===== src/rtl/ecc_telemetry_aggregator_if.sv =====
// Feature-record stream from the telemetry aggregator to the ML engine.
// The aggregator drives the record and valid; the consumer drives ready.
interface ecc_telemetry_aggregator_if #(
    parameter int ECC_WIDTH   = 8,
    parameter int WINDOW_LOG2 = 10,
    parameter int CNT_WIDTH   = 16
);
    logic                   feat_valid;
    logic                   feat_ready;
    logic [WINDOW_LOG2:0]   feat_beats;
    logic [CNT_WIDTH-1:0]   feat_sbe_cnt;
    logic [CNT_WIDTH-1:0]   feat_dbe_cnt;
    logic [CNT_WIDTH-1:0]   feat_par_cnt;
    logic [ECC_WIDTH-1:0]   feat_top_syn;
    logic [CNT_WIDTH-1:0]   feat_top_run;

    modport master (
        output feat_valid,
        output feat_beats,
        output feat_sbe_cnt,
        output feat_dbe_cnt,
        output feat_par_cnt,
        output feat_top_syn,
        output feat_top_run,
        input  feat_ready
    );

    modport slave (
        input  feat_valid,
        input  feat_beats,
        input  feat_sbe_cnt,
        input  feat_dbe_cnt,
        input  feat_par_cnt,
        input  feat_top_syn,
        input  feat_top_run,
        output feat_ready
    );
endinterface


===== src/rtl/ecc_telemetry_aggregator.sv =====
// Condenses per-beat ECC telemetry into windowed feature records,
// buffered in a small FIFO, plus a registered DBE interrupt pulse.
module ecc_telemetry_aggregator #(
    parameter int ECC_WIDTH   = 8,
    parameter int WINDOW_LOG2 = 10,
    parameter int CNT_WIDTH   = 16,
    parameter int FIFO_DEPTH  = 4
) (
    input  logic                 clk,
    input  logic                 rst_n,
    input  logic                 rd_valid,
    input  logic [ECC_WIDTH-1:0] syndrome,
    input  logic                 err_sbe,
    input  logic                 err_dbe,
    input  logic                 err_in_parity,
    input  logic                 win_flush,
    ecc_telemetry_aggregator_if.master feat,
    output logic [CNT_WIDTH-1:0] drop_cnt,
    output logic                 dbe_irq
);

    localparam int BW = WINDOW_LOG2 + 1;
    localparam int PW = $clog2(FIFO_DEPTH);
    localparam logic [BW-1:0] LAST_BEAT = {1'b0, {WINDOW_LOG2{1'b1}}};
    localparam logic [PW:0]   FULL_CNT  = (PW+1)'(FIFO_DEPTH);

    typedef struct packed {
        logic [BW-1:0]        beats;
        logic [CNT_WIDTH-1:0] sbe;
        logic [CNT_WIDTH-1:0] dbe;
        logic [CNT_WIDTH-1:0] par;
        logic [ECC_WIDTH-1:0] top_syn;
        logic [CNT_WIDTH-1:0] top_run;
    } rec_t;

    function automatic logic [CNT_WIDTH-1:0] sat_inc(
        input logic [CNT_WIDTH-1:0] v,
        input logic                 en
    );
        if (en && (v != '1)) return v + CNT_WIDTH'(1);
        return v;
    endfunction

    logic [BW-1:0]        beat_cnt;
    logic [CNT_WIDTH-1:0] sbe_cnt;
    logic [CNT_WIDTH-1:0] dbe_cnt;
    logic [CNT_WIDTH-1:0] par_cnt;
    logic [ECC_WIDTH-1:0] cur_syn;
    logic [CNT_WIDTH-1:0] cur_run;
    logic [ECC_WIDTH-1:0] top_syn;
    logic [CNT_WIDTH-1:0] top_run;

    logic                 sbe_beat;
    logic                 dbe_beat;
    logic                 close;
    logic [ECC_WIDTH-1:0] cur_syn_n;
    logic [CNT_WIDTH-1:0] cur_run_n;
    rec_t                 rec_n;

    assign sbe_beat = rd_valid & err_sbe;
    assign dbe_beat = rd_valid & err_dbe;

    assign close = (rd_valid && (beat_cnt == LAST_BEAT)) ||
                   (win_flush && ((beat_cnt != '0) || rd_valid));

    // Streak follows SBEs only; a pure DBE breaks it without moving cur_syn.
    always_comb begin
        cur_syn_n = cur_syn;
        cur_run_n = cur_run;
        if (sbe_beat) begin
            if ((syndrome == cur_syn) && (cur_run != '0)) begin
                cur_run_n = sat_inc(cur_run, 1'b1);
            end else begin
                cur_syn_n = syndrome;
                cur_run_n = CNT_WIDTH'(1);
            end
        end else if (dbe_beat) begin
            cur_run_n = '0;
        end
    end

    always_comb begin
        rec_n.beats   = beat_cnt + BW'(rd_valid);
        rec_n.sbe     = sat_inc(sbe_cnt, sbe_beat);
        rec_n.dbe     = sat_inc(dbe_cnt, dbe_beat);
        rec_n.par     = sat_inc(par_cnt, sbe_beat & err_in_parity);
        rec_n.top_syn = top_syn;
        rec_n.top_run = top_run;
        if (cur_run_n > top_run) begin
            rec_n.top_syn = cur_syn_n;
            rec_n.top_run = cur_run_n;
        end
    end

    always_ff @(posedge clk or negedge rst_n) begin
        if (!rst_n) begin
            beat_cnt <= '0;
            sbe_cnt  <= '0;
            dbe_cnt  <= '0;
            par_cnt  <= '0;
            cur_syn  <= '0;
            cur_run  <= '0;
            top_syn  <= '0;
            top_run  <= '0;
        end else if (close) begin
            beat_cnt <= '0;
            sbe_cnt  <= '0;
            dbe_cnt  <= '0;
            par_cnt  <= '0;
            cur_syn  <= '0;
            cur_run  <= '0;
            top_syn  <= '0;
            top_run  <= '0;
        end else begin
            beat_cnt <= rec_n.beats;
            sbe_cnt  <= rec_n.sbe;
            dbe_cnt  <= rec_n.dbe;
            par_cnt  <= rec_n.par;
            cur_syn  <= cur_syn_n;
            cur_run  <= cur_run_n;
            top_syn  <= rec_n.top_syn;
            top_run  <= rec_n.top_run;
        end
    end

    rec_t          mem [FIFO_DEPTH];
    logic [PW-1:0] wr_ptr;
    logic [PW-1:0] rd_ptr;
    logic [PW:0]   count;
    logic          full;
    logic          pop;
    logic          push;
    logic          drop;

    assign full = (count == FULL_CNT);
    assign pop  = feat.feat_valid & feat.feat_ready;
    assign push = close & (~full | pop);
    assign drop = close & full & ~pop;

    // Storage is reset so the head reads zero after reset.
    always_ff @(posedge clk or negedge rst_n) begin
        if (!rst_n) begin
            for (int i = 0; i < FIFO_DEPTH; i++) begin
                mem[i] <= '0;
            end
            wr_ptr <= '0;
            rd_ptr <= '0;
            count  <= '0;
        end else begin
            if (push) begin
                mem[wr_ptr] <= rec_n;
                wr_ptr      <= wr_ptr + PW'(1);
            end
            if (pop) begin
                rd_ptr <= rd_ptr + PW'(1);
            end
            unique case ({push, pop})
                2'b10:   count <= count + (PW+1)'(1);
                2'b01:   count <= count - (PW+1)'(1);
                default: count <= count;
            endcase
        end
    end

    always_ff @(posedge clk or negedge rst_n) begin
        if (!rst_n) begin
            drop_cnt <= '0;
            dbe_irq  <= 1'b0;
        end else begin
            drop_cnt <= sat_inc(drop_cnt, drop);
            dbe_irq  <= dbe_beat;
        end
    end

    rec_t head;
    assign head = mem[rd_ptr];

    assign feat.feat_valid   = (count != '0);
    assign feat.feat_beats   = head.beats;
    assign feat.feat_sbe_cnt = head.sbe;
    assign feat.feat_dbe_cnt = head.dbe;
    assign feat.feat_par_cnt = head.par;
    assign feat.feat_top_syn = head.top_syn;
    assign feat.feat_top_run = head.top_run;

endmodule


===== src/flat_wrapper.sv =====
// flat-port wrapper written by rule: the top's interface ports become plain ports
module ecc_telemetry_aggregator_flat 
#(
    parameter int ECC_WIDTH   = 8,
    parameter int WINDOW_LOG2 = 10,
    parameter int CNT_WIDTH   = 16,
    parameter int FIFO_DEPTH  = 4
)
  (clk, rst_n, rd_valid, syndrome, err_sbe, err_dbe, err_in_parity, win_flush, drop_cnt, dbe_irq, feat_feat_valid, feat_feat_beats, feat_feat_sbe_cnt, feat_feat_dbe_cnt, feat_feat_par_cnt, feat_feat_top_syn, feat_feat_top_run, feat_feat_ready);
  ecc_telemetry_aggregator_if #(.ECC_WIDTH(ECC_WIDTH), .WINDOW_LOG2(WINDOW_LOG2), .CNT_WIDTH(CNT_WIDTH)) feat_i ();
  input  logic clk;
  input  logic rst_n;
  input  logic rd_valid;
  input  logic [ECC_WIDTH-1:0] syndrome;
  input  logic err_sbe;
  input  logic err_dbe;
  input  logic err_in_parity;
  input  logic win_flush;
  output logic [CNT_WIDTH-1:0] drop_cnt;
  output logic dbe_irq;
  output wire logic [$bits(feat_i.feat_valid)-1:0] feat_feat_valid;
  output wire logic [$bits(feat_i.feat_beats)-1:0] feat_feat_beats;
  output wire logic [$bits(feat_i.feat_sbe_cnt)-1:0] feat_feat_sbe_cnt;
  output wire logic [$bits(feat_i.feat_dbe_cnt)-1:0] feat_feat_dbe_cnt;
  output wire logic [$bits(feat_i.feat_par_cnt)-1:0] feat_feat_par_cnt;
  output wire logic [$bits(feat_i.feat_top_syn)-1:0] feat_feat_top_syn;
  output wire logic [$bits(feat_i.feat_top_run)-1:0] feat_feat_top_run;
  input wire logic [$bits(feat_i.feat_ready)-1:0] feat_feat_ready;
  assign feat_feat_valid = feat_i.feat_valid;
  assign feat_feat_beats = feat_i.feat_beats;
  assign feat_feat_sbe_cnt = feat_i.feat_sbe_cnt;
  assign feat_feat_dbe_cnt = feat_i.feat_dbe_cnt;
  assign feat_feat_par_cnt = feat_i.feat_par_cnt;
  assign feat_feat_top_syn = feat_i.feat_top_syn;
  assign feat_feat_top_run = feat_i.feat_top_run;
  assign feat_i.feat_ready = feat_feat_ready;
  ecc_telemetry_aggregator #(.ECC_WIDTH(ECC_WIDTH), .WINDOW_LOG2(WINDOW_LOG2), .CNT_WIDTH(CNT_WIDTH), .FIFO_DEPTH(FIFO_DEPTH)) u_core (.clk(clk), .rst_n(rst_n), .rd_valid(rd_valid), .syndrome(syndrome), .err_sbe(err_sbe), .err_dbe(err_dbe), .err_in_parity(err_in_parity), .win_flush(win_flush), .feat(feat_i), .drop_cnt(drop_cnt), .dbe_irq(dbe_irq));
endmodule

===== config.mk =====
export PLATFORM = ihp-sg13g2
export DESIGN_NAME = ecc_telemetry_aggregator_flat
export DESIGN_NICKNAME = d
export VERILOG_FILES = /design/src/rtl/ecc_telemetry_aggregator_if.sv /design/src/rtl/ecc_telemetry_aggregator.sv /design/src/flat_wrapper.sv
export SDC_FILE = /design/constraint.sdc
export NUM_CORES = 1
export LEC_CHECK = 0
export ABC_AREA = 1
export BUFFER_PORTS_ARGS = -buffer_cell sg13g2_buf_2
export CAP_MARGIN = 10
export CORE_UTILIZATION = 30
export DETAILED_ROUTE_END_ITERATION = 16
export GPL_ROUTABILITY_DRIVEN = 0
export PLACE_DENSITY_LB_ADDON = 0.15
export SLEW_MARGIN = 15
export SYNTH_ARGS = -nofsm -noshare
export SYNTH_HDL_FRONTEND = slang
export SYNTH_SLANG_ARGS = --single-unit

===== constraint.sdc =====
create_clock -name clk -period 6.24 [get_ports clk]
set_input_delay 0.312 -clock clk [delete_from_list [all_inputs] [get_ports clk]]
set_output_delay 0.312 -clock clk [all_outputs]
set_load 0.005 [all_outputs]

; ---- After elaboration in Yosys (flattened, before gate mapping)
; Index checks and enable logic that the tools add are counted.
[word_totals]
ff_bits = 463
inputBits = 16
out_inout_bits = 101
word_cells = 124
[op_classes]
add_sub_neg = 10
magnitude_cmp = 4
eq_ne = 10
mux = 37
bitwise = 12
reduce_logical = 14
[op_table]
columns = op, n
row1 = $bwmux 332, 1
row2 = $mux 16, 17
row3 = $mux 83, 3
row4 = $bmux 83 s2, 1
row5 = $demux 83 s2, 1
row6 = $add 16x1->16 const B, 5
row7 = $ne 16x16->1 const B, 5
row8 = $mux 8, 4
row9 = $mux 24, 1
row10 = $gt 16x16->1, 1
row11 = $reduce_bool 16->1, 1
row12 = $add 11x1->11, 1
row13 = $eq 11x10->1 const B, 1
row14 = $mux 11, 1
row15 = $reduce_bool 11->1, 1
row16 = $eq 8x8->1, 1
row17 = $logic_and 1x1->1, 8
row18 = $and 1x1->1, 7
row19 = $mux 1, 7
row20 = $ge 3x3->1 const B, 2
row21 = $not 2->3, 2
row22 = $pmux 3 s2, 1
row23 = $add 2x1->2 const B, 2
row24 = $add 3x1->3 const B, 1
row25 = 10 further kinds, 12

; ---- Longest topological paths before layout
; Gate-level depths: netlist (run 1).
[logic_depth]
ltp_word = 10
depth_mapped = 29

; ---- Worst setup path before layout (run 1)
; Ideal clock, no wire load.
[synth_timing]
path_kind = register to register
from = register u_core.cur_run[0]
to = register u_core.top_run[3]
setup_time_ps = 118
arrival_time_ps = 2288
required_time_ps = 6122
setup_slack_ps = 3834
path_stages_with_launch = 27
period_less_slack_ps = 2406
cell_sequence = dfrbpq_1 nand2_2 nor3_2 nand4_1 buf_4 nor3_2 nand4_1 buf_4 nor3_2 nand3_1 buf_4 buf_16 nand2_2 nand2_2 nand3_1 nand2_1 nor2_2 nand2_2 nor2_2 nand3_1 nand2_2 buf_8 nand2_2 buf_8 buf_16 nand2_2 and3_1
[synth_via]
elab_chain_len = 10
[synth_rtl]
columns = item, line
row1 = "start, declared", ecc_telemetry_aggregator.sv:49  ; logic [CNT_WIDTH-1:0] cur_run;
row2 = "start signal, assigned", ecc_telemetry_aggregator.sv:120  ; cur_run <= cur_run_n;
row3 = "parallel branches: the longest is 6 deep, another holds $add 16x1->16", --
row4 = $mux 16 (*), ecc_telemetry_aggregator.sv:70  ; if (sbe_beat) begin
row5 = $gt 16x16->1, ecc_telemetry_aggregator.sv:89  ; if (cur_run_n > top_run) begin
row6 = $mux 24 (*), ecc_telemetry_aggregator.sv:89
row7 = $mux 16 (*), ecc_telemetry_aggregator.sv:105  ; end else if (close) begin
row8 = "end signal, assigned", ecc_telemetry_aggregator.sv:122  ; top_run <= rec_n.top_run;
row9 = "end, declared", ecc_telemetry_aggregator.sv:51  ; logic [CNT_WIDTH-1:0] top_run;
; Mark *: on every way between the ends. The select of a mux whose other input is x is not followed.
; A chain may end at the register's enable or synchronous reset.

; ---- Worst setup path after layout (run 1)
[layout_timing]
from = register u_core.cur_run[1]
to = register u_core.mem[93] in the netlist's numbering
[layout_via]
elab_chain_len = 10
[layout_rtl]
columns = item, line
row1 = "parallel branches: the longest is 6 deep, another holds $add 16x1->16", --
row2 = $mux 16 (*), ecc_telemetry_aggregator.sv:70
row3 = $gt 16x16->1, ecc_telemetry_aggregator.sv:89
row4 = $mux 24 (*), ecc_telemetry_aggregator.sv:89
row5 = $bwmux 332 (*), ecc_telemetry_aggregator.sv:151  ; mem[wr_ptr] <= rec_n;
row6 = "end signal, assigned by index", ecc_telemetry_aggregator.sv:151
row7 = "end, declared", ecc_telemetry_aggregator.sv:126  ; rec_t mem [FIFO_DEPTH];
; Marked as above.

==> results of run 1 <==
==> logic make-up after synthesis <==
| family | count (synthesis) | share of synthesized area [%] |
|---|---|---|
| and+or+nand+nor | 986 | 19.77 |
| muxes | 164 | 7.308 |
| xor gates and xnor gates | 81 | 2.887 |
| AOI/OAI and AO/OA | 372 | 8.721 |
| DFF | 463 | 55.70 |
| buffers and inverters | 303 | 5.610 |
==> critical path: stages, from the launching register on <==
cell and delay [ps]:
dfrbpq_1 220, nand2_2 80, nor3_2 130, nand4_1 220
nor3_2 190, nand4_1 280, nor3_2 200, nand3_1 330
buf_1 210, nand2_1 60, nand2_1 90, nand2_2 50
nand2_1 70, nand2_2 50, inv_1 30, nand2_1 40
nor2_1 30, nand2_1 40, nor2_1 40, nor2_1 80
nand2_2 110, nand2_2 80, buf_1 180, buf_1 320
nand2_2 160, nand3_1 70, nand2_1 60
==> registers in the layout, indices dropped and copies added (netlist names) <==
register,count
u_core.beat_cnt,11
u_core.count,3
u_core.cur_run,16
u_core.cur_syn,8
u_core.dbe_cnt,16
u_core.dbe_irq,1
u_core.drop_cnt,16
u_core.mem,332
u_core.par_cnt,16
u_core.rd_ptr,2
u_core.sbe_cnt,16
u_core.top_run,16
u_core.top_syn,8
u_core.wr_ptr,2
==> worst min-delay path by stage <==
stage | start | endpoint | slack (ps) | depth (start not counted)
finish | feat_feat_ready | u_core.rd_ptr[0] | 240 | 3
global route | feat_feat_ready | u_core.rd_ptr[0] | 190 | 3
CTS | feat_feat_ready | u_core.rd_ptr[0] | 150 | 3
detailed placement | u_core.count[2] | u_core.count[2] | 280 | 1
global placement | u_core.count[2] | u_core.count[2] | 270 | 1
floorplan | u_core.count[2] | u_core.count[2] | 260 | 1
==> metal layers <==
layer   global-route usage [%]  vias up  wire (µm)  share of wire (%)
Metal5                       0        -         23              0.025
Metal3                   12.09      186      41950                 46
Metal1                       -     8787          -                  -
Metal2                   17.25     8211      47430                 52
Metal4                       0        7       1520                1.7
==> cells in the mapped netlist (all sizes together) <==
cell type / instances
and2: 32
nor2b: 21
nand4: 12
nor4: 11
nor2: 187
a221oi: 1
mux2: 164
nor3: 15
inv: 119
a21oi: 265
and3: 27
dfrbpq: 463
buf: 184
a22oi: 88
o21ai: 17
nand2b: 10
nand3: 158
xnor2: 73
a21o: 1
xor2: 8
nand2: 513
==> through the flow <==
step | instances | setup WS [ps] | instance area, µm²
2_1_floorplan | 2369 | 3834 | 40720
3_3_place_gp | 2566 | 2494 | 42060
3_5_place_dp | 2566 | 2549 | 42060
4_1_cts | 2648 | 2718 | 45740
5_1_grt | 2648 | 2251 | 45740
6_report | 2648 | 2690 | 45740
==> cell type report <==
| class | instances | area [µm²] | area share [%] |
|---|---|---|---|
| Inverter | 119 | 647.7 | 1.416 |
| Multi-Input combinational cell | 1603 | 15760 | 34.45 |
| Clock inverter | 1 | 5.443 | 0.01190 |
| Clock buffer | 81 | 3674 | 8.032 |
| Timing Repair Buffer | 381 | 2977 | 6.509 |
| Sequential cell | 463 | 22680 | 49.59 |
==> where the power goes <==
group	switching [mW]	internal (mW)
Clock	0.947	1.89
Combinational	1.84	1.03
Sequential	0.245	5.04
==> metrics.csv, run 1 <==
stage,metric,value,unit
outcome,status,"complete, but fails checks",
outcome,violations,fanout limit,
power,finalPower,11.00,mW
grt,antenna_found_initial,1,
finish,fillerInstances,8667,
power,max-vdd-ir-drop,6185,µV
timing,period_share,56.89,%
clock_network,cts_num_sinks,463,
route,wl_per_cell,34.34,µm
hold_path,hold_path.class,in -> reg,
yosys,netlist_area,40720,µm²
finish,syn_to_final_growth,12.33,%
clock_network,clock_path_buffers,3,
yosys,ys_top_cells_by_area,"dfrbpq_1, nand2_1, mux2_1",
floorplanning,rows,97,
grt,track_usage,7.224,%
clock_network,postCtsSetupRepairBufs,0,
route,drc,0,
timing,tightestPinTransition,1121,ps
critical_path,worstReg2RegEnd,u_core.mem[93],
critical_path,crit_arrival,3760,ps
yosys,yosysWarnings,1,
route,first_pass_iters,5,
timing,fin_crit,3550,ps
timing,timing.fmax,281.7,MHz
timing,holdWs,242.5,ps
finish,layout_commonest_cell,nand2_1,
route,drt-initial-drc-count,849,
timing,hold_violations,0,
finish,fin_util,33.89,%
critical_path,criticalPathCategory,reg -> reg,
yosys,syn_area_per_cell,17.19,µm²
placed_design,port_buffers,116,
grt,grt_pass1_vias,18370,
clock_network,htreeDepth,4,
critical_path,critPathLaunchType,flop,
clock_network,cts_resized,0,
grt,grt_max_degree,17,
clock_network,cts-root-buf,buf_16,
finish,final_cell_mix,"nand2_1, dfrbpq_1, buf_1",
floorplanning,die_width,403.4,µm
finish,drive_above_1_share,9.894,%
floorplanning,die_h,403.4,µm
critical_path,endpoint_kind,flop,
timing,slew_headroom,55.29,%
finish,antenna_cells,0,
clock_network,cts_tree,done,
floorplanning,start_util,30.17,%
placed_design,dp_hpwl,68020,µm
yosys,synth_seq_cells,463,
timing,clock_skew,11.83,ps
route,drt-vias-per-instance,6.492,
floorplanning,tap_cells,0,
yosys,synth_top_area_cell,dfrbpq_1,
clock_network,clk_pin_slew,20,ps
finish,nets,2659,
yosys,syn_inst,2369,
grt,grt_pass1_wl,137400,µm
clock_network,clock_latency,330,ps
critical_path,critPathCapture,u_core.mem[93],
yosys,synth_top_area_share,55.70,%
floorplanning,die-area,162800,µm²
floorplanning,design.core.area,135000,µm²
timing,tns,0,ps
route,finalWirelength,90920,µm
critical_path,r2r_slack,2690,ps
timing,drv_fanout,1,
yosys,synth_cell_types,30,
critical_path,reg2reg_depth,26,
clock_network,cts_made_buffers,75,
floorplanning,io_pins,117,
timing,rsz0062_at_grt,no,
yosys,yosysSeqAreaShare,55.70,%
critical_path,critPathLaunch,u_core.cur_run[1],
power,leakagePower,5822,nW
power,p_per_area,240.4,nW/µm²
critical_path,cp.required,6450,ps
route,num_vias,17190,
yosys,syn_nets,2385,
clock_network,ctsHoldBuffers,0,
critical_path,rr_startpoint,u_core.cur_run[1],
grt,overflow,0,
route,final_antenna_net_count,0,
critical_path,crit_fanout,8,
timing,slew_violations,0,
timing,finalSetupViolations,0,
flow_run,maxCapViolCount,0,
Power figures use the tool's default switching activity.
==> inputs of run 2 (changes only) <==
- clock period: 6.24 -> 3.22 ns (I/O delays scaled with it)
==> run 2 against run 1 <==
Against the previous run:
- the run still ends with fanout limit unresolved
- clock power grew 94%
- maximum frequency grew 20%
- global-route usage is essentially flat
- power grew 95%
- core utilization grew 0.43 points
- die area is the same
- combinational power grew 99%
- via count shrank 0.41%
- sequential share of layout area shrank 0.62 points
- worst hold slack lost 120 ps
- sequential power grew 93%
- critical endpoint is now u_core.mem[189]
- highest routed layer is now Metal4
==> metrics.csv, run 2 (synthesized netlist as in run 1, its figures left out) <==
stage,metric,value,unit,change
outcome,status,"complete, but fails checks",,
outcome,violations,fanout limit,,
finish,fillerInstances,8676,,+0.10%
power,max-vdd-ir-drop,20710,µV,+230%
route,num_vias,17120,,-0.41%
grt,antenna_found_initial,0,,-1
grt,overflow,0,,unchanged
route,drc,0,,unchanged
power,power.switching,5.862,mW,+93%
power,p_clk_share,25.7,%,about the same
timing,drv_fanout,1,,unchanged
route,wl_per_cell,33.74,µm,-1.7%
power,p_per_area,463.1,nW/µm²,+93%
floorplanning,start_util,30.17,%,unchanged
clock_network,cts_num_sinks,463,,unchanged
finish,layout_commonest_cell,nand2_1,,
placed_design,dp_hpwl,68920,µm,+1.3%
critical_path,crit_arrival,3170,ps,-590 ps
route,final_antenna_net_count,0,,unchanged
timing,slew_headroom,84.70,%,+29 points
route,wl_metal3,41740,µm,-0.51%
route,wl_metal4,1168,µm,-23%
floorplanning,die_h,403.4,µm,unchanged
finish,fin_util,34.31,%,+0.43 points
critical_path,critPathLaunchType,flop,,
critical_path,reg2reg_depth,24,,-7.7%
clock_network,cts_made_buffers,75,,unchanged
grt,grt_pass1_wl,137800,µm,+0.27%
finish,drive_above_1_share,11.34,%,+1.4 points
grt,track_usage,7.240,%,+0.017 points
finish,syn_to_final_growth,13.75,%,
clock_network,cts_tree,done,,
critical_path,crit_fanout,8,,unchanged
route,finalWirelength,91080,µm,+0.17%
timing,period_share,92.09,%,+35 points
clock_network,clock_path_buffers,3,,unchanged
route,first_pass_iters,5,,unchanged
clock_network,cts-root-buf,buf_16,,
timing,hold_violations,0,,unchanged
timing,finalSetupViolations,0,,unchanged
power,power.share.sequential,47.8,%,-0.3 points
floorplanning,tap_cells,0,,unchanged
floorplanning,design.core.area,135000,µm²,unchanged
hold_path,hold_path.class,in -> reg,,
critical_path,worstReg2RegEnd,u_core.mem[189],,
flow_run,maxCapViolCount,0,,unchanged
grt,grt_max_degree,17,,unchanged
critical_path,criticalPathCategory,reg -> reg,,
finish,nets,2710,,+1.9%
route,dr.max_layer_used,Metal4,,
grt,grt_pass1_vias,18450,,+0.45%
power,leakagePower,5791,nW,-0.54%
hold_path,hold_path_end,u_core.rd_ptr[0],,
critical_path,r2r_slack,250,ps,-2440 ps
clock_network,htreeDepth,4,,unchanged
timing,slew_violations,0,,unchanged
hold_path,min_path_cells,3,,unchanged
clock_network,clk_pin_slew,20,ps,about the same
placed_design,port_buffers,116,,unchanged
finish,largest_register_ffs,332,,unchanged
floorplanning,io_pins,117,,unchanged
critical_path,rr_startpoint,u_core.cur_run[2],,
finish,final_cell_mix,"nand2_1, dfrbpq_1, buf_1",,
finish,regMostFlops,u_core.mem,,
critical_path,cp.required,3430,ps,-3020 ps
timing,fin_ws,254.6,ps,-2435 ps
floorplanning,die_width,403.4,µm,unchanged
route,drt-initial-drc-count,691,,-19%
timing,tns,0,ps,unchanged
timing,clock_skew,13.93,ps,+2.099 ps
power,switching_share,27.33,%,-0.23 points
placed_design,dpl_worst_slack,80.56,ps,-2469 ps
timing,tightestPinTransition,383.7,ps,-737.3 ps
clock_network,clock_latency,340,ps,about the same
route,wirelength_metal2,48170,µm,+1.6%
floorplanning,rows,97,,unchanged
finish,antenna_cells,0,,unchanged
floorplanning,die-area,162800,µm²,unchanged
clock_network,ctsHoldBuffers,0,,unchanged
route,drt-vias-per-instance,6.343,,-2.3%
power,p_int,15.58,mW,+96%
power,p_comb_share,26.6,%,+0.5 points
critical_path,endpoint_kind,flop,,
hold_path,min-delay-start,feat_feat_ready,,
timing,timing.fmax,337.2,MHz,+20%
timing,fin_crit,2965,ps,-584.7 ps
-- run 2: routing by layer --
layer   GRT usage (%)  vias up
Metal2          17.23     8064
Metal5              0        -
Metal4        0.07672        0
Metal3          12.10      158
Metal1              -     8898
-- run 2: power by group through the flow --
stage          Combinational [mW]  Sequential [mW]  Clock [mW]
2_1_floorplan                3.69             10.1           0
3_3_place_gp                 5.72             10.3           0
3_5_place_dp                 5.74             10.3           0
4_1_cts                      5.76             10.3        5.56
5_1_grt                      6.46             10.4        5.79
6_report                     5.70             10.2        5.50
-- run 2: timing repair --
item | 4_1_cts | 5_1_grt
setup buffers | 0 | 16
gates resized for setup | 0 | 3
setup endpoints to repair | 0 | 109
-- run 2: worst max-delay path by stage --
| stage | end | startpoint |
|---|---|---|
| 2_1_floorplan | u_core.top_run[3] | u_core.cur_run[0] |
| 3_3_place_gp | u_core.mem[21] | u_core.cur_run[0] |
| 3_5_place_dp | u_core.mem[272] | u_core.cur_run[0] |
| 4_1_cts | u_core.mem[272] | u_core.cur_run[3] |
| 5_1_grt | u_core.mem[11] | u_core.cur_run[3] |
| 6_report | u_core.mem[189] | u_core.cur_run[2] |
-- run 2: area by class of cell --
class	count	area, µm²	area share, %
clock inverters	1	5.443	0.01175
flip-flops and latches	463	22680	48.97
repair buffers	432	3554	7.674
inverters	119	647.7	1.398
clock buffers	81	3674	7.932
multi-input cells	1603	15760	34.02
-- run 2: through the flow --
stage	area, µm²	cells	hold slack, ps	total power [mW]
finish	46320	2699	122.0	21.45
floorplan	40720	2369	258.0	13.84
CTS	46140	2683	60.10	21.58
global route	46320	2699	63.58	22.60
global placement	42460	2601	272.7	16.03
detailed placement	42460	2601	277.1	16.05
-- run 2: worst max-delay path, stage by stage (launching register included) --
cell	delay (ps)
dfrbpq_1	210
inv_1	70
nor3_2	150
nand4_1	140
buf_2	110
nor3_2	160
nand4_1	190
nor3_2	170
nand3_1	90
buf_1	160
buf_2	160
nand2_1	50
nand2_1	50
nand2_1	60
xnor2_1	70
nor2_1	90
nand4_1	150
nor2b_2	80
nand2_2	60
buf_2	120
buf_2	160
nand3_1	80
buf_4	120
nand3_1	80
nand2_1	50
==> inputs of run 3 (changes only) <==
- ABC_AREA: 1 -> not set
- CORE_UTILIZATION: 30 -> 56
==> run 3 against run 2 <==
Against the previous run:
- the run still ends with fanout limit unresolved
- power decreased by 12%
- via count is 17% higher
- clock power is 1% lower
- register-to-register slack worse by 50 ps
- synthesized cell count grew 5.8%
- non-clock buffer count is 90 higher
- core utilization increased by 27 points
- area after synthesis grew 12%
- sequential share of layout area decreased by 3.3 points
- count of clock-buffer cells in the layout did not move
==> metrics.csv, run 3 <==
stage,metric,value,unit,change
outcome,status,"complete, but fails checks",,
outcome,violations,fanout limit,,
critical_path,cp_top_family,simple AND/OR/NAND/NOR gates,,
yosys,syn_area_per_cell,18.26,µm²,+6.2%
power,power.switching,4.366,mW,-26%
timing,slew_violations,0,,unchanged
clock_network,clk_pin_slew,20,ps,about the same
power,leakagePower,2273,nW,-61%
finish,antenna_cells,0,,unchanged
timing,fin_crit,3013,ps,+47.48 ps
yosys,muxShareOfSynthArea,8.020,%,+0.71 points
placed_design,port_buffers,116,,unchanged
critical_path,criticalPathCategory,reg -> reg,,
clock_network,cts_resized,0,,unchanged
yosys,yosys-top-cells-count,"dfrbpq_1, nand2_1, o21ai_1, nor2_1, buf_1",,
yosys,ys.flop_type,dfrbpq_1,,
timing,tightestPinTransition,568.9,ps,+185.2 ps
yosys,synth_most_common_cell,dfrbpq_1,,
yosys,netlist_area,45770,µm²,+12%
clock_network,cts_num_sinks,463,,unchanged
placed_design,dp_hpwl,68580,µm,-0.49%
route,finalWirelength,90480,µm,-0.65%
hold_path,min_path_cells,3,,unchanged
grt,grt_pass1_wl,141600,µm,+2.8%
finish,drive_above_1_share,9.149,%,-2.2 points
finish,fillerInstances,4014,,-54%
timing,finalSetupViolations,0,,unchanged
critical_path,critPathLaunchType,flop,,
critical_path,crit_arrival,3200,ps,+30 ps
yosys,synth_compound_gate_area_share,11.85,%,+3.1 points
yosys,ys_top_cells_by_area,"dfrbpq_1, mux4_1, nand2_1",,
floorplanning,die_h,320.9,µm,-20%
grt,antenna_found_initial,0,,unchanged
yosys,synth_comb_area_leader,simple AND/OR/NAND/NOR gates,,
power,max-vdd-ir-drop,18590,µV,-10%
critical_path,crit_fanout,8,,unchanged
critical_path,rr_startpoint,u_core.cur_run[5],,
grt,overflow,0,,unchanged
power,power.share.sequential,48.4,%,+0.6 points
critical_path,worstReg2RegEnd,u_core.mem[21],,
power,switching_share,23.17,%,-4.2 points
clock_network,cts-root-buf,buf_16,,
finish,final_cell_mix,"dfrbpq_1, nand2_1, buf_1",,
timing,hold_violations,0,,unchanged
clock_network,htreeDepth,4,,unchanged
yosys,synth_top_area_cell,dfrbpq_1,,
route,final_antenna_net_count,0,,unchanged
floorplanning,design.core.area,80970,µm²,-40%
flow_run,maxCapViolCount,0,,unchanged
grt,grt_max_degree,17,,unchanged
route,wl_per_cell,32.34,µm,-4.2%
yosys,syn_nets,2522,,+5.7%
power,p_int,14.48,mW,-7.1%
timing,period_share,93.57,%,+1.5 points
floorplanning,io_pins,117,,unchanged
floorplanning,die-area,103000,µm²,-37%
clock_network,clock_path_buffers,3,,unchanged
route,drc,0,,unchanged
grt,track_usage,11.35,%,+4.1 points
floorplanning,die_width,320.9,µm,-20%
critical_path,cpMostUsedCell,buf_1,,
power,p_per_area,379.6,nW/µm²,-18%
yosys,yosysWarnings,1,,unchanged
hold_path,min-delay-start,feat_feat_ready,,
yosys,synthXorXnorAreaFrac,2.886,%,about the same
critical_path,crit_buf_inv,4,,-3
yosys,yosysSeqAreaShare,49.56,%,-6.1 points
critical_path,r2r_slack,210,ps,-50 ps
yosys,syn_inst,2506,,+5.8%
clock_network,clock_latency,320,ps,-20 ps
critical_path,cp_slowest_cell,nor4_2,,
route,num_vias,20020,,+17%
yosys,synth_top_area_share,49.56,%,-6.1 points
power,p_comb_share,22.8,%,-3.8 points
critical_path,reg2reg_depth,13,,-46%
floorplanning,rows,75,,-23%
yosys,synthSimpleGateAreaFrac,18.66,%,-1.1 points
hold_path,hold_path_end,u_core.rd_ptr[1],,
yosys,synth_seq_cells,463,,unchanged
yosys,synth_cell_types,39,,+30%
clock_network,cts_tree,done,,
finish,nets,2809,,+3.7%
timing,drv_fanout,1,,unchanged
finish,largest_register_ffs,332,,unchanged
timing,slew_headroom,77.31,%,-7.4 points
finish,multi_input_area,18960,µm²,+20%
finish,regMostFlops,u_core.mem,,
finish,layout_commonest_cell,dfrbpq_1,,
route,drt-vias-per-instance,7.154,,+13%
finish,register_area,22680,µm²,unchanged
critical_path,crit_path_cell_trace,nand3_1 -> nor4_2 -> a21oi_2 -> o21ai_1 -> nand4_1 -> nor4_2 -> nand4_1 -> buf_4 -> buf_1 -> buf_1 -> buf_1 -> nand3_1 -> nand3b_1,,
timing,tns,0,ps,unchanged
critical_path,cp.required,3400,ps,-30 ps
hold_path,hold_path.class,in -> reg,,
timing,holdWs,74.00,ps,-47.97 ps
floorplanning,start_util,56.53,%,+26 points
finish,syn_to_final_growth,8.476,%,
timing,timing.fmax,331.9,MHz,-1.6%
route,drt-initial-drc-count,1214,,+76%
critical_path,endpoint_kind,flop,,
grt,grt_pass1_vias,20210,,+9.6%
clock_network,cts_made_buffers,75,,unchanged
floorplanning,tap_cells,0,,unchanged
route,first_pass_iters,4,,-1
critical_path,crit_path_max_incr_delay,460,ps,+250 ps
power,p_clk_share,28.8,%,+3.1 points
timing,clock_skew,6.569,ps,-7.362 ps
[run 3: routing by layer]
metal / up-vias / wire, µm / track usage (%)
Metal1: 9876 / - / -
Metal2: 9577 / 46950 / 28.02
Metal3: 558 / 39660 / 17.89
Metal4: 5 / 3837 / 0.4544
Metal5: - / 31 / 0
[run 3: kinds of logic after synthesis]
| logic type | count (synthesis) |
|---|---|
| AO/OA/AOI/OAI | 519 |
| XOR/XNOR | 91 |
| buffers and inverters | 343 |
| flip-flops | 463 |
| multiplexers | 111 |
| AND/OR/NAND/NOR | 979 |
[run 3: worst max-delay path by stage]
stage | start | end | slack (ps) | depth (start not counted)
floorplan | u_core.cur_run[12] | u_core.mem[249] | 1030 | 16
global placement | u_core.cur_run[0] | u_core.mem[270] | 240 | 14
detailed placement | u_core.cur_run[0] | u_core.mem[255] | 220 | 14
CTS | u_core.cur_run[1] | u_core.mem[255] | 200 | 14
global route | u_core.cur_run[5] | u_core.mem[269] | -10 | 13
finish | u_core.cur_run[5] | u_core.mem[21] | 210 | 13
[run 3: tightest hold or removal path: cells and delay by family]
kind,cells,cell delay [ps]
buf+inv,1,80
simple gates,1,60
xor+xnor,1,50
[run 3: per-stage QoR]
step                      worst slack [ps]  cell area (µm²)  cells  power, mW  utilization [%]
after floorplan                       1026            45770   2506      12.60                -
after global placement               237.6            45870   2705      13.37            56.65
after detailed placement             217.5            45870   2705      13.45            56.65
after CTS                            199.9            49570   2788      18.86            61.22
after global routing                -12.56            49650   2798      19.48            61.32
final                                207.1            49650   2798      18.85            61.32
[run 3: cell type report]
cell class,instances,area share (%)
sequential,463,45.69
multi-input combinational,1700,38.18
timing repair buffer,522,8.300
clock buffer,81,7.401
inverter,31,0.4239
clock inverter,1,0.01096
[run 3: what timing repair did]
action / CTS / global route
setup buffers: 0 / 10
setup endpoints to repair: 0 / 66
endpoints found under the hold margin: 2 / 0
hold buffers: 1 / 0
[run 3: power by group through the flow]
stage                     Sequential (mW)  Clock (mW)  Combinational, mW
after global placement               9.16           0               4.21
after detailed placement             9.18           0               4.27
after global routing                 9.18        5.67               4.63
after floorplan                      8.99           0               3.61
after CTS                            9.12        5.45               4.29
final                                9.12        5.43               4.30
